File: src/rtl/snn_layer_seq.sv
// Sequencer for one fully-connected SNN layer pass: walks NUM_OUT neurons x NUM_IN inputs,
// drives memory addresses and MAC controls, writes activations back and tracks their argmax.
module snn_layer_seq #(
    parameter int NUM_IN  = 784,
    parameter int NUM_OUT = 32,
    parameter int IN_AW   = $clog2(NUM_IN),
    parameter int WT_AW   = $clog2(NUM_IN * NUM_OUT),
    parameter int OUT_AW  = (NUM_OUT > 1) ? $clog2(NUM_OUT) : 1
) (
    input  logic                     clk,
    input  logic                     rst_n,
    input  logic                     start,
    output logic [IN_AW-1:0]         in_addr,
    output logic [WT_AW-1:0]         wt_addr,
    output logic                     mac_clr,
    output logic                     mac_en,
    input  logic signed [7:0]        lut_q,
    output logic                     out_we,
    output logic [OUT_AW-1:0]        out_addr,
    output logic                     busy,
    output logic                     done,
    output logic [OUT_AW-1:0]        digit
);

    localparam logic [2:0] S_IDLE   = 3'd0;
    localparam logic [2:0] S_CLR    = 3'd1;
    localparam logic [2:0] S_MAC    = 3'd2;
    localparam logic [2:0] S_DRAIN1 = 3'd3;
    localparam logic [2:0] S_DRAIN2 = 3'd4;
    localparam logic [2:0] S_WRITE  = 3'd5;
    localparam logic [2:0] S_DONE   = 3'd6;

    localparam logic [IN_AW-1:0]  I_LAST  = IN_AW'(NUM_IN - 1);
    localparam logic [OUT_AW-1:0] N_LAST  = OUT_AW'(NUM_OUT - 1);
    localparam logic [WT_AW-1:0]  WT_STEP = WT_AW'(NUM_IN);

    logic [2:0]          state;
    logic [IN_AW-1:0]    i_cnt;
    logic [OUT_AW-1:0]   n_cnt;
    logic [WT_AW-1:0]    wt_base;
    logic signed [7:0]   best_val;
    logic [OUT_AW-1:0]   best_idx;

    always_ff @(posedge clk) begin
        if (!rst_n) begin
            state    <= S_IDLE;
            i_cnt    <= '0;
            n_cnt    <= '0;
            wt_base  <= '0;
            best_val <= 8'sh80;
            best_idx <= '0;
            digit    <= '0;
            mac_en   <= 1'b0;
        end else begin
            // memories have one cycle of read latency, so the MAC enable trails the address phase
            mac_en <= (state == S_MAC);
            case (state)
                S_IDLE: begin
                    i_cnt    <= '0;
                    n_cnt    <= '0;
                    wt_base  <= '0;
                    best_val <= 8'sh80;
                    best_idx <= '0;
                    if (start) state <= S_CLR;
                end
                S_CLR: begin
                    i_cnt <= '0;
                    state <= S_MAC;
                end
                S_MAC: begin
                    if (i_cnt == I_LAST) state <= S_DRAIN1;
                    else                 i_cnt <= i_cnt + IN_AW'(1);
                end
                S_DRAIN1: state <= S_DRAIN2;
                S_DRAIN2: state <= S_WRITE;
                S_WRITE: begin
                    // strict compare keeps the lower index on ties
                    if (n_cnt == '0 || lut_q > best_val) begin
                        best_val <= lut_q;
                        best_idx <= n_cnt;
                    end
                    if (n_cnt == N_LAST) begin
                        state <= S_DONE;
                    end else begin
                        n_cnt   <= n_cnt + OUT_AW'(1);
                        wt_base <= wt_base + WT_STEP;
                        state   <= S_CLR;
                    end
                end
                S_DONE: begin
                    digit <= best_idx;
                    state <= S_IDLE;
                end
                default: state <= S_IDLE;
            endcase
        end
    end

    assign in_addr  = (state == S_MAC) ? i_cnt : '0;
    assign wt_addr  = (state == S_MAC) ? wt_base + WT_AW'(i_cnt) : '0;
    assign mac_clr  = (state == S_CLR);
    assign out_we   = (state == S_WRITE);
    assign out_addr = (state == S_WRITE) ? n_cnt : '0;
    assign busy     = (state != S_IDLE);
    assign done     = (state == S_DONE);

endmodule
File: config.mk
export PLATFORM = ihp-sg13g2
export DESIGN_NAME = snn_layer_seq
export DESIGN_NICKNAME = d
export VERILOG_FILES = /design/src/rtl/snn_layer_seq.sv
export SDC_FILE = /design/constraint.sdc
export NUM_CORES = 1
export LEC_CHECK = 0
export BUFFER_PORTS_ARGS = -buffer_cell sg13g2_buf_2
export CAP_MARGIN = 30
export CORE_MARGIN = 18
export CORE_UTILIZATION = 57
export CTS_CLUSTER_SIZE = 5
export DETAILED_ROUTE_END_ITERATION = 7
export GPL_ROUTABILITY_DRIVEN = 0
export PLACE_DENSITY = 0.93
export SLEW_MARGIN = 0
export SYNTH_ARGS = -nofsm -noshare
export SYNTH_HDL_FRONTEND = slang
export SYNTH_SLANG_ARGS = --single-unit
export TNS_END_PERCENT = 30
File: constraint.sdc
create_clock -name clk -period 1.7 [get_ports clk]
set_input_delay 0.255 -clock clk [delete_from_list [all_inputs] [get_ports clk]]
set_output_delay 0.255 -clock clk [all_outputs]
set_load 0.05 [all_outputs]
### Word level (Yosys, flattened, before mapping)

Index checks and enable logic that the tools add are counted.
W data, S select, Z words.

| storage, ports and cells | value |
|---|---|
| bits in registers | 52 |
| logic and storage cells | 54 |
| input port bits | 11 |
| output and inout port bits | 40 |

| operators by class | value |
|---|---|
| eq/ne operators | 13 |
| reductions and logical operators | 11 |
| add/sub/neg operators | 4 |
| magnitude comparators | 1 |
| multiplexer cells | 17 |

Operators with widths:

| kind | count |
|---|---|
| $mux W15 | 2 |
| $pmux W15 S2 | 1 |
| $mux W10 | 2 |
| $pmux W10 S2 | 1 |
| $pmux W5 S2 | 2 |
| $pmux W3 S6 | 1 |
| $pmux W8 S2 | 1 |
| $add A15 B10 Y15 | 1 |
| $add A15 B10 Y15 const B | 1 |
| $mux W5 | 3 |
| $add A10 B1 Y10 const B | 1 |
| $eq A10 B10 Y1 const B | 1 |
| $eq A3 B3 Y1 const B | 3 |
| $mux W3 | 3 |
| $gt A8 B8 Y1 | 1 |
| $mux W8 | 1 |
| $reduce_and A2 Y1 | 4 |
| $eq A3 B2 Y1 const B | 2 |
| $ne A2 B2 Y1 const B | 3 |
| $add A5 B1 Y5 const B | 1 |
| $eq A5 B5 Y1 const B | 1 |
| $logic_not A5 Y1 | 1 |
| $ne A2 B1 Y1 const B | 2 |
| $reduce_bool A2 Y1 | 2 |
| other kinds (5) | 5 |

### Depth between registers and ports, before layout

Gate-level depths: netlist of run 1.

| depth | value |
|---|---|
| word-level depth | 4 |
| mapped depth | 8 |
| mapped depth without buffers | 7 |

### Least setup slack after synthesis of run 1

Ideal clock, no wire load.

| timing path | value |
|---|---|
| path kind | register to output |
| start | reg i_cnt[4] |
| end | out wt_addr[10] |
| cell stages (with the launch flop) | 8 |
| data arrival time | 1.394 ns |
| slack | 0.051 ns |
| path through | dfrbpq_1 buf_8 a22oi_1 nor2_1 a221oi_1 a21o_2 nor2_2 nor3_1 |

| between the ends | value |
|---|---|
| cells in the longest elaborated chain, start to end | 2 |

Ends and longest elaborated chain:

| element | line | text |
|---|---|---|
| from (decl) | 38 | `logic [IN_AW-1:0] i_cnt;` |
| from (signal assigned) | 72 | `else i_cnt <= i_cnt + IN_AW'(1);` |
| $add A15 B10 Y15 | 100 | `assign wt_addr = (state == S_MAC) ? wt_base + WT_AW'(i_cnt) : '0;` |
| $mux W15 | 100 |  |
| to (decl) | 14 | `output logic [WT_AW-1:0] wt_addr,` |

Every way passes these cells.

### Worst setup path in the final report of run 1

| timing path | value |
|---|---|
| start | reg i_cnt[5] |
| end | out wt_addr[14] |

Same word-level chain as after synthesis.

==> results of run 1 <==
-- timing repair --
action | CTS | global route
endpoints found under the setup margin | 6 | 7
setup buffers | 5 | 3
resized for setup | 13 | 7
pin swaps | 3 | 6
-- per-stage QoR --
| stage | total power [mW] | util [%] | instance area (um2) | TNS (ps) |
|---|---|---|---|---|
| 2_1_floorplan | 1.73 | - | 5600 | 0 |
| 4_1_cts | 2.20 | 68.2 | 6160 | 0 |
| 6_report | 2.19 | 68.9 | 6220 | 0 |
| 3_3_place_gp | 1.76 | 65.6 | 5930 | 0 |
| 5_1_grt | 2.26 | 68.9 | 6220 | -784 |
| 3_5_place_dp | 1.77 | 65.6 | 5930 | 0 |
-- layer usage --
metal | vias to the layer above | part of all wire (%) | global-route usage, %
Metal5 | - | 0.27 | 0
Metal4 | 3 | 5.4 | 0.164
Metal3 | 92 | 40 | 11.0
Metal2 | 1124 | 55 | 21.2
Metal1 | 1379 | - | -
-- sequential cells by signal (all words and copies together), names as in the netlist --
register	cells
mac_en	1
wt_base	11
best_val	8
digit	5
i_cnt	10
state	3
n_cnt	5
best_idx	5
-- area by class of cell --
| class | instances | area share [%] |
|---|---|---|
| Clock buffer | 9 | 2.10 |
| Sequential cell | 48 | 37.9 |
| Multi-Input combinational cell | 267 | 41.2 |
| Inverter | 23 | 2.01 |
| Timing Repair Buffer | 73 | 11.2 |
| Tie cell | 48 | 5.60 |
-- critical path, delay by kind of cell (launching register included) --
| kind | cells | cell delay (ps) |
|---|---|---|
| AOI/OAI and AO/OA | 3 | 560 |
| xor gates and xnor gates | 1 | 110 |
| buffers and inverters | 1 | 100 |
| DFF | 1 | 210 |
| and+or+nand+nor | 3 | 240 |
-- how the worst max path moves through the flow --
stage / startpoint / to / slack (ps) / depth (start not counted)
after floorplan: i_cnt[4] / wt_addr[10] / 50 / 7
after detailed placement: wt_base[5] / wt_addr[14] / 100 / 8
final: i_cnt[5] / wt_addr[14] / 10 / 8
after CTS: i_cnt[5] / wt_addr[14] / 10 / 8
after global placement: wt_base[5] / wt_addr[14] / 190 / 8
after global routing: i_cnt[5] / wt_addr[11] / -140 / 8
-- kinds of logic (layout without fill, tap and decap cells) --
group | Yosys count | count (layout) | synth area share [%]
AND/OR/NAND/NOR | 169 | 169 | 27.2
AO/OA/AOI/OAI | 65 | 65 | 12.0
flip-flops | 48 | 48 | 44.7
buffers and inverters | 38 | 105 | 6.90
XOR/XNOR | 33 | 33 | 9.11
other | 1 | 48 | 0.138
-- synthesized netlist by cell type, drive strengths merged --
| cell type | number |
|---|---|
| xnor2 | 17 |
| xor2 | 16 |
| a21o | 1 |
| and4 | 2 |
| nor4 | 4 |
| inv | 23 |
| a21oi | 21 |
| buf | 15 |
| nor3 | 5 |
| o21ai | 33 |
| or3 | 3 |
| nand4 | 5 |
| nor2 | 55 |
| or2 | 2 |
| nand2b | 6 |
| dfrbpq | 48 |
| and3 | 1 |
| a22oi | 7 |
| nand3b | 1 |
| and2 | 24 |
| tiehi | 1 |
| nand2 | 40 |
| nand3 | 11 |
| a221oi | 3 |
| nor2b | 10 |
-- report_power, final --
part           total, mW  switching (mW)  internal, mW
sequential          1.55          0.0125          1.54
combinational      0.203           0.137        0.0666
clock              0.431           0.236         0.195
total               2.19           0.386          1.80
==> results.sh, run 1 <==
export IMPL_run_status="complete, no violations"
export IMPL_drt_iter0_drc=183
export IMPL_layout_min_cycle_time_ps=1690
export IMPL_io_pins=51
export IMPL_num_vias=2598
export IMPL_hpwl_um=7470
export IMPL_ys_ff_latch=48
export IMPL_final_cell_mix="48 x tiehi, 47 x nor2_1, 45 x dfrbpq_1, 45 x buf_2, 39 x nand2_1"
export IMPL_fin_ws_ps=9.83
export IMPL_clkSinkCount=48
export IMPL_hold_path_cell_count=3
export IMPL_hold_viol_final=0
export IMPL_cts_tree="built"
export IMPL_die_w_um=132
export IMPL_yosysUniqueCellTypes=33
export IMPL_root_buffer="buf_4"
export IMPL_cp_end_kind="primary output"
export IMPL_fin_worst_skew_ps=6.03
export IMPL_grt_max_degree=9
export IMPL_finalWirelength_um=9680
export IMPL_reg2regPathDepth=8
export IMPL_nFillCells=462
export IMPL_grt_setup_unrepaired="yes"
export IMPL_cp_required_ps=1440
export IMPL_crit_type="flip-flop to primary output"
export IMPL_antenna_found_initial=0
export IMPL_cts_hold_fix_buffers=0
export IMPL_crit_fanout=5
export IMPL_synth_top_area_share_pct=44.7
export IMPL_wl_per_cell_um=20.7
export IMPL_power_leakage_nw=203
export IMPL_drv_fanout=0
export IMPL_place_inst=451
export IMPL_cts_clk_slew_worst_paths_ps=50
export IMPL_start_util_pct=58.3
export IMPL_fmax_ghz=0.592
export IMPL_worst_slew_pin_slew_ps=369
export IMPL_drv_slew=0
export IMPL_synth_cells=354
export IMPL_r2r_slack_ps=270
export IMPL_grt_pass1_vias=2548
export IMPL_gr_total_overflow=0
export IMPL_cp_start_kind="flip-flop"
export IMPL_crit_path_top_delay_cell="dfrbpq_2"
export IMPL_drive_gt1_share_pct=16.9
export IMPL_route_metal4_wl_um=523
export IMPL_reg2reg_from="state[2]"
export IMPL_avgSynthCellArea_um2=14.9
export IMPL_area_delta_synth_final_pct=18.3
export IMPL_metal2Wirelength_um=5290
export IMPL_synth_seq_area_share_pct=44.7
export IMPL_power_density_nw_per_um2=352
export IMPL_max_cap_violations=0
export IMPL_ant_nets=0
export IMPL_multi_input_area_um2=2560
export IMPL_crit_arrival_ps=1440
export IMPL_reg2reg_to="i_cnt[9]"
export IMPL_dp_slack_ps=96.7
export IMPL_layoutNonFillerInstCount=468
export IMPL_dr_pass1_iters=4
export IMPL_h_tree_depth=3
export IMPL_core_um2=9030
export IMPL_numCtsBuffers=9
export IMPL_yosysTopAreaCell="dfrbpq_1"
export IMPL_fin_crit_sh_pct=99.4
export IMPL_viasPerCell=5.55
export IMPL_num_antenna_cells=0
export IMPL_grt_pass1_wl_um=15500
export IMPL_wl_metal3_um=3840
export IMPL_hp_class="input pin to flip-flop"
export IMPL_min_from="lut_q[0]"
export IMPL_synth_area_top_cells="dfrbpq_1 45%, nor2_1 7.2%, o21ai_1 5.7%"
export IMPL_synth_area_um2=5260
export IMPL_peakVddDrop_mv=5.80
export IMPL_well_tap_count=0
export IMPL_finalNetCount=481
export IMPL_crit_top_cell="nor2_2"
export IMPL_drcViolationCount=0
export IMPL_max_stage_delay_ps=210
export IMPL_whs_endpoint="best_val[0]"
export IMPL_dieArea_um2=17400
export IMPL_gr_usage_all_layers_pct=7.76
export IMPL_clockBufferDepth=2
export IMPL_yosys_warnings=1
export IMPL_final_common_cell="tiehi"
export IMPL_die_h_um=132
export IMPL_io_buffers=50
export IMPL_worstPathCellList="a22oi_1 -> nor2_2 -> a221oi_1 -> a21o_2 -> nor2_1 -> xnor2_1 -> nor2_2 -> buf_8"
export IMPL_clk_latency_ps=230
export IMPL_setup_viol=0
export IMPL_maxSlewHeadroom_pct=85.3
export IMPL_hold_slack_ps=195
export IMPL_rows=25
export IMPL_seqCellArea_um2=2360
(Power assumes the default switching activity.)
==> run 2, diff against run 1 <==
Settings changed: ABC_AREA from default to 1.
==> run 2 against run 1 <==
Sequential power up 8%. Critical endpoint is now wt_addr[13]. Worst setup slack gained 1.7 ps. Count of clock-buffer cells in the layout stayed put. First-iteration DRC count rose by 19%. Core utilization grew 4.0 points. Synthesized area down 4.5%. Sequential share of layout area grew 0.17 points. Combinational power rose to 3.5 times the previous value.
==> results.sh, run 2 <==
export IMPL_core_um2=8490
export IMPL_start_util_pct=59.2
export IMPL_antenna_found_initial=0
export IMPL_metal2Wirelength_um=5610
export IMPL_maxSlewHeadroom_pct=90.3
export IMPL_io_pins=51
export IMPL_drive_gt1_share_pct=19.8
export IMPL_crit_fanout=5
export IMPL_fmax_ghz=0.592
export IMPL_clockBufferDepth=2
export IMPL_area_delta_synth_final_pct=23.3
export IMPL_num_vias=2833
export IMPL_finalWirelength_um=10400
export IMPL_ant_nets=0
export IMPL_route_metal4_wl_um=643
export IMPL_power_density_nw_per_um2=453
export IMPL_rows=24
export IMPL_drt_iter0_drc=218
export IMPL_synth_commonest_cells="67 x nand2_1, 50 x inv_1, 48 x a21oi_1, 48 x dfrbpq_1, 39 x nor2_1"
export IMPL_peakVddDrop_mv=8.51
export IMPL_run_status="complete, no violations"
export IMPL_finalInstanceArea_um2=6190
export IMPL_finalNetCount=509
export IMPL_well_tap_count=0
export IMPL_multi_input_area_um2=2340
export IMPL_crit_arrival_ps=1430
export IMPL_p_clk_share_pct=15.4
export IMPL_cp_required_ps=1440
export IMPL_fin_worst_skew_ps=6.64
export IMPL_largest_reg_flops=11
export IMPL_setup_viol=0
export IMPL_intPower_mw=2.01
export IMPL_yosysTopAreaCell="dfrbpq_1"
export IMPL_switchingPower_mw=0.797
export IMPL_numCtsBuffers=9
export IMPL_wl_metal3_um=4050
export IMPL_place_area_um2=5850
export IMPL_final_common_cell="nand2_1"
export IMPL_top_regs="wt_base (11), i_cnt (10), best_val (8)"
export IMPL_gr_total_overflow=0
export IMPL_crit_type="flip-flop to primary output"
export IMPL_num_antenna_cells=0
export IMPL_cp_start_kind="flip-flop"
export IMPL_cts_hold_fix_buffers=0
export IMPL_yosys_warnings=1
export IMPL_clk_latency_ps=230
export IMPL_synth_area_um2=5020
export IMPL_grt_setup_unrepaired="yes"
export IMPL_clkSinkCount=48
export IMPL_dr_pass1_iters=4
export IMPL_hpwl_um=7940
export IMPL_combPwrFrac_pct=25.2
export IMPL_cts_clk_slew_worst_paths_ps=50
export IMPL_drv_slew=0
export IMPL_viasPerCell=5.71
export IMPL_layout_min_cycle_time_ps=1690
export IMPL_synth_seq_area_share_pct=46.8
export IMPL_power_share_sequential_pct=59.5
export IMPL_io_buffers=50
export IMPL_die_w_um=130
export IMPL_h_tree_depth=3
export IMPL_grt_pass1_wl_um=16300
export IMPL_drv_fanout=0
export IMPL_ys_ff_latch=48
export IMPL_worst_slew_pin_slew_ps=244
export IMPL_gr_usage_all_layers_pct=8.34
export IMPL_drcViolationCount=0
export IMPL_regMostFlops="wt_base"
export IMPL_fin_crit_sh_pct=99.3
export IMPL_switching_share_pct=28.4
export IMPL_seqCellArea_um2=2360
export IMPL_power_mw=2.80
export IMPL_wl_per_cell_um=20.9
export IMPL_cp_end_kind="primary output"
export IMPL_yosys_cell_count_top_type="nand2_1"
export IMPL_synth_area_top_cells="dfrbpq_1 47%, nand2_1 9.7%, a21oi_1 8.7%"
export IMPL_die_h_um=130
export IMPL_dieArea_um2=16900
export IMPL_max_cap_violations=0
export IMPL_avgSynthCellArea_um2=13.5
export IMPL_final_cell_mix="59 x nand2_1, 48 x inv_1, 48 x tiehi, 46 x a21oi_1, 45 x dfrbpq_1"
export IMPL_synth_main_ff_cell="dfrbpq_1"
export IMPL_grt_pass1_vias=2735
export IMPL_root_buffer="buf_4"
export IMPL_grt_max_degree=9
export IMPL_power_leakage_nw=174
export IMPL_hold_viol_final=0
export IMPL_synth_cells=373
export IMPL_cts_tree="built"
export IMPL_hp_class="input pin to flip-flop"
export IMPL_yosysUniqueCellTypes=26
export IMPL_synth_top_area_share_pct=46.8
export IMPL_nFillCells=402
==> run 2: path summary, 6_finish.rpt <==
path	startpoint	to	slack [ps]	cells after the start
hold / removal	lut_q[2]	best_val[2]	220	3
setup reg to reg	state[2]	best_val[0]	270	9
setup / recovery	i_cnt[5]	wt_addr[13]	10	15
hold reg to reg	best_idx[0]	digit[0]	290	2
==> run 2: metrics by stage <==
stage	setup slack, ps	cells	hold slack [ps]	setup TNS, ps	util (%)
6_report	11.5	496	225	0	72.9
5_1_grt	-94.5	496	207	-425	72.9
4_1_cts	1.53	490	203	0	71.8
3_5_place_dp	57.0	477	283	0	68.9
3_3_place_gp	196	477	272	0	68.9
2_1_floorplan	31.5	420	266	0	-
==> run 2: final cells by class <==
type	count	area share, %
Clock buffer	9	2.11
Inverter	54	5.10
Multi-Input combinational cell	261	37.8
Sequential cell	48	38.0
Tie cell	48	5.62
Timing Repair Buffer	76	11.3
==> run 2: repair_timing <==
item / 4_1_cts / 5_1_grt
gates resized for setup: 19 / 12
setup endpoints to repair: 5 / 6
setup buffers: 4 / 6
pin swaps: 0 / 3
==> run 2: logic make-up after synthesis <==
group	after synthesis	share of synthesized area (%)
buffers and inverters	63	7.73
AND/OR/NAND/NOR	180	29.8
other	1	0.144
flip-flops	48	46.8
AO/OA/AOI/OAI	81	15.5
==> run 2: worst max-delay path, stage by stage, from the launching register on <==
cell	delay, ps
dfrbpq_2	220
inv_4	40
nand2b_2	40
nand2_2	80
nand2_2	60
nand2_2	60
a21oi_2	70
nand2b_1	90
nand3_1	80
nand2_2	80
inv_4	50
nand2_2	50
nor2_2	80
nor2_1	50
nor2_2	60
buf_8	90
==> run 2: per-layer routing <==
metal   vias to the layer above  share of wire [%]  track usage (%)
Metal1                     1449                  -                -
Metal2                     1267                 54             23.3
Metal3                      112                 39             11.6
Metal4                        5                6.2           0.0829
Metal5                        -               0.44                0
==> run 2: power groups by stage <==
stage / combinational, mW / sequential, mW / clock (mW)
detailed placement: 0.686 / 1.69 / 0
CTS: 0.694 / 1.67 / 0.446
global route: 0.780 / 1.67 / 0.485
finish: 0.706 / 1.67 / 0.431
global placement: 0.669 / 1.68 / 0
floorplan: 0.516 / 1.69 / 0
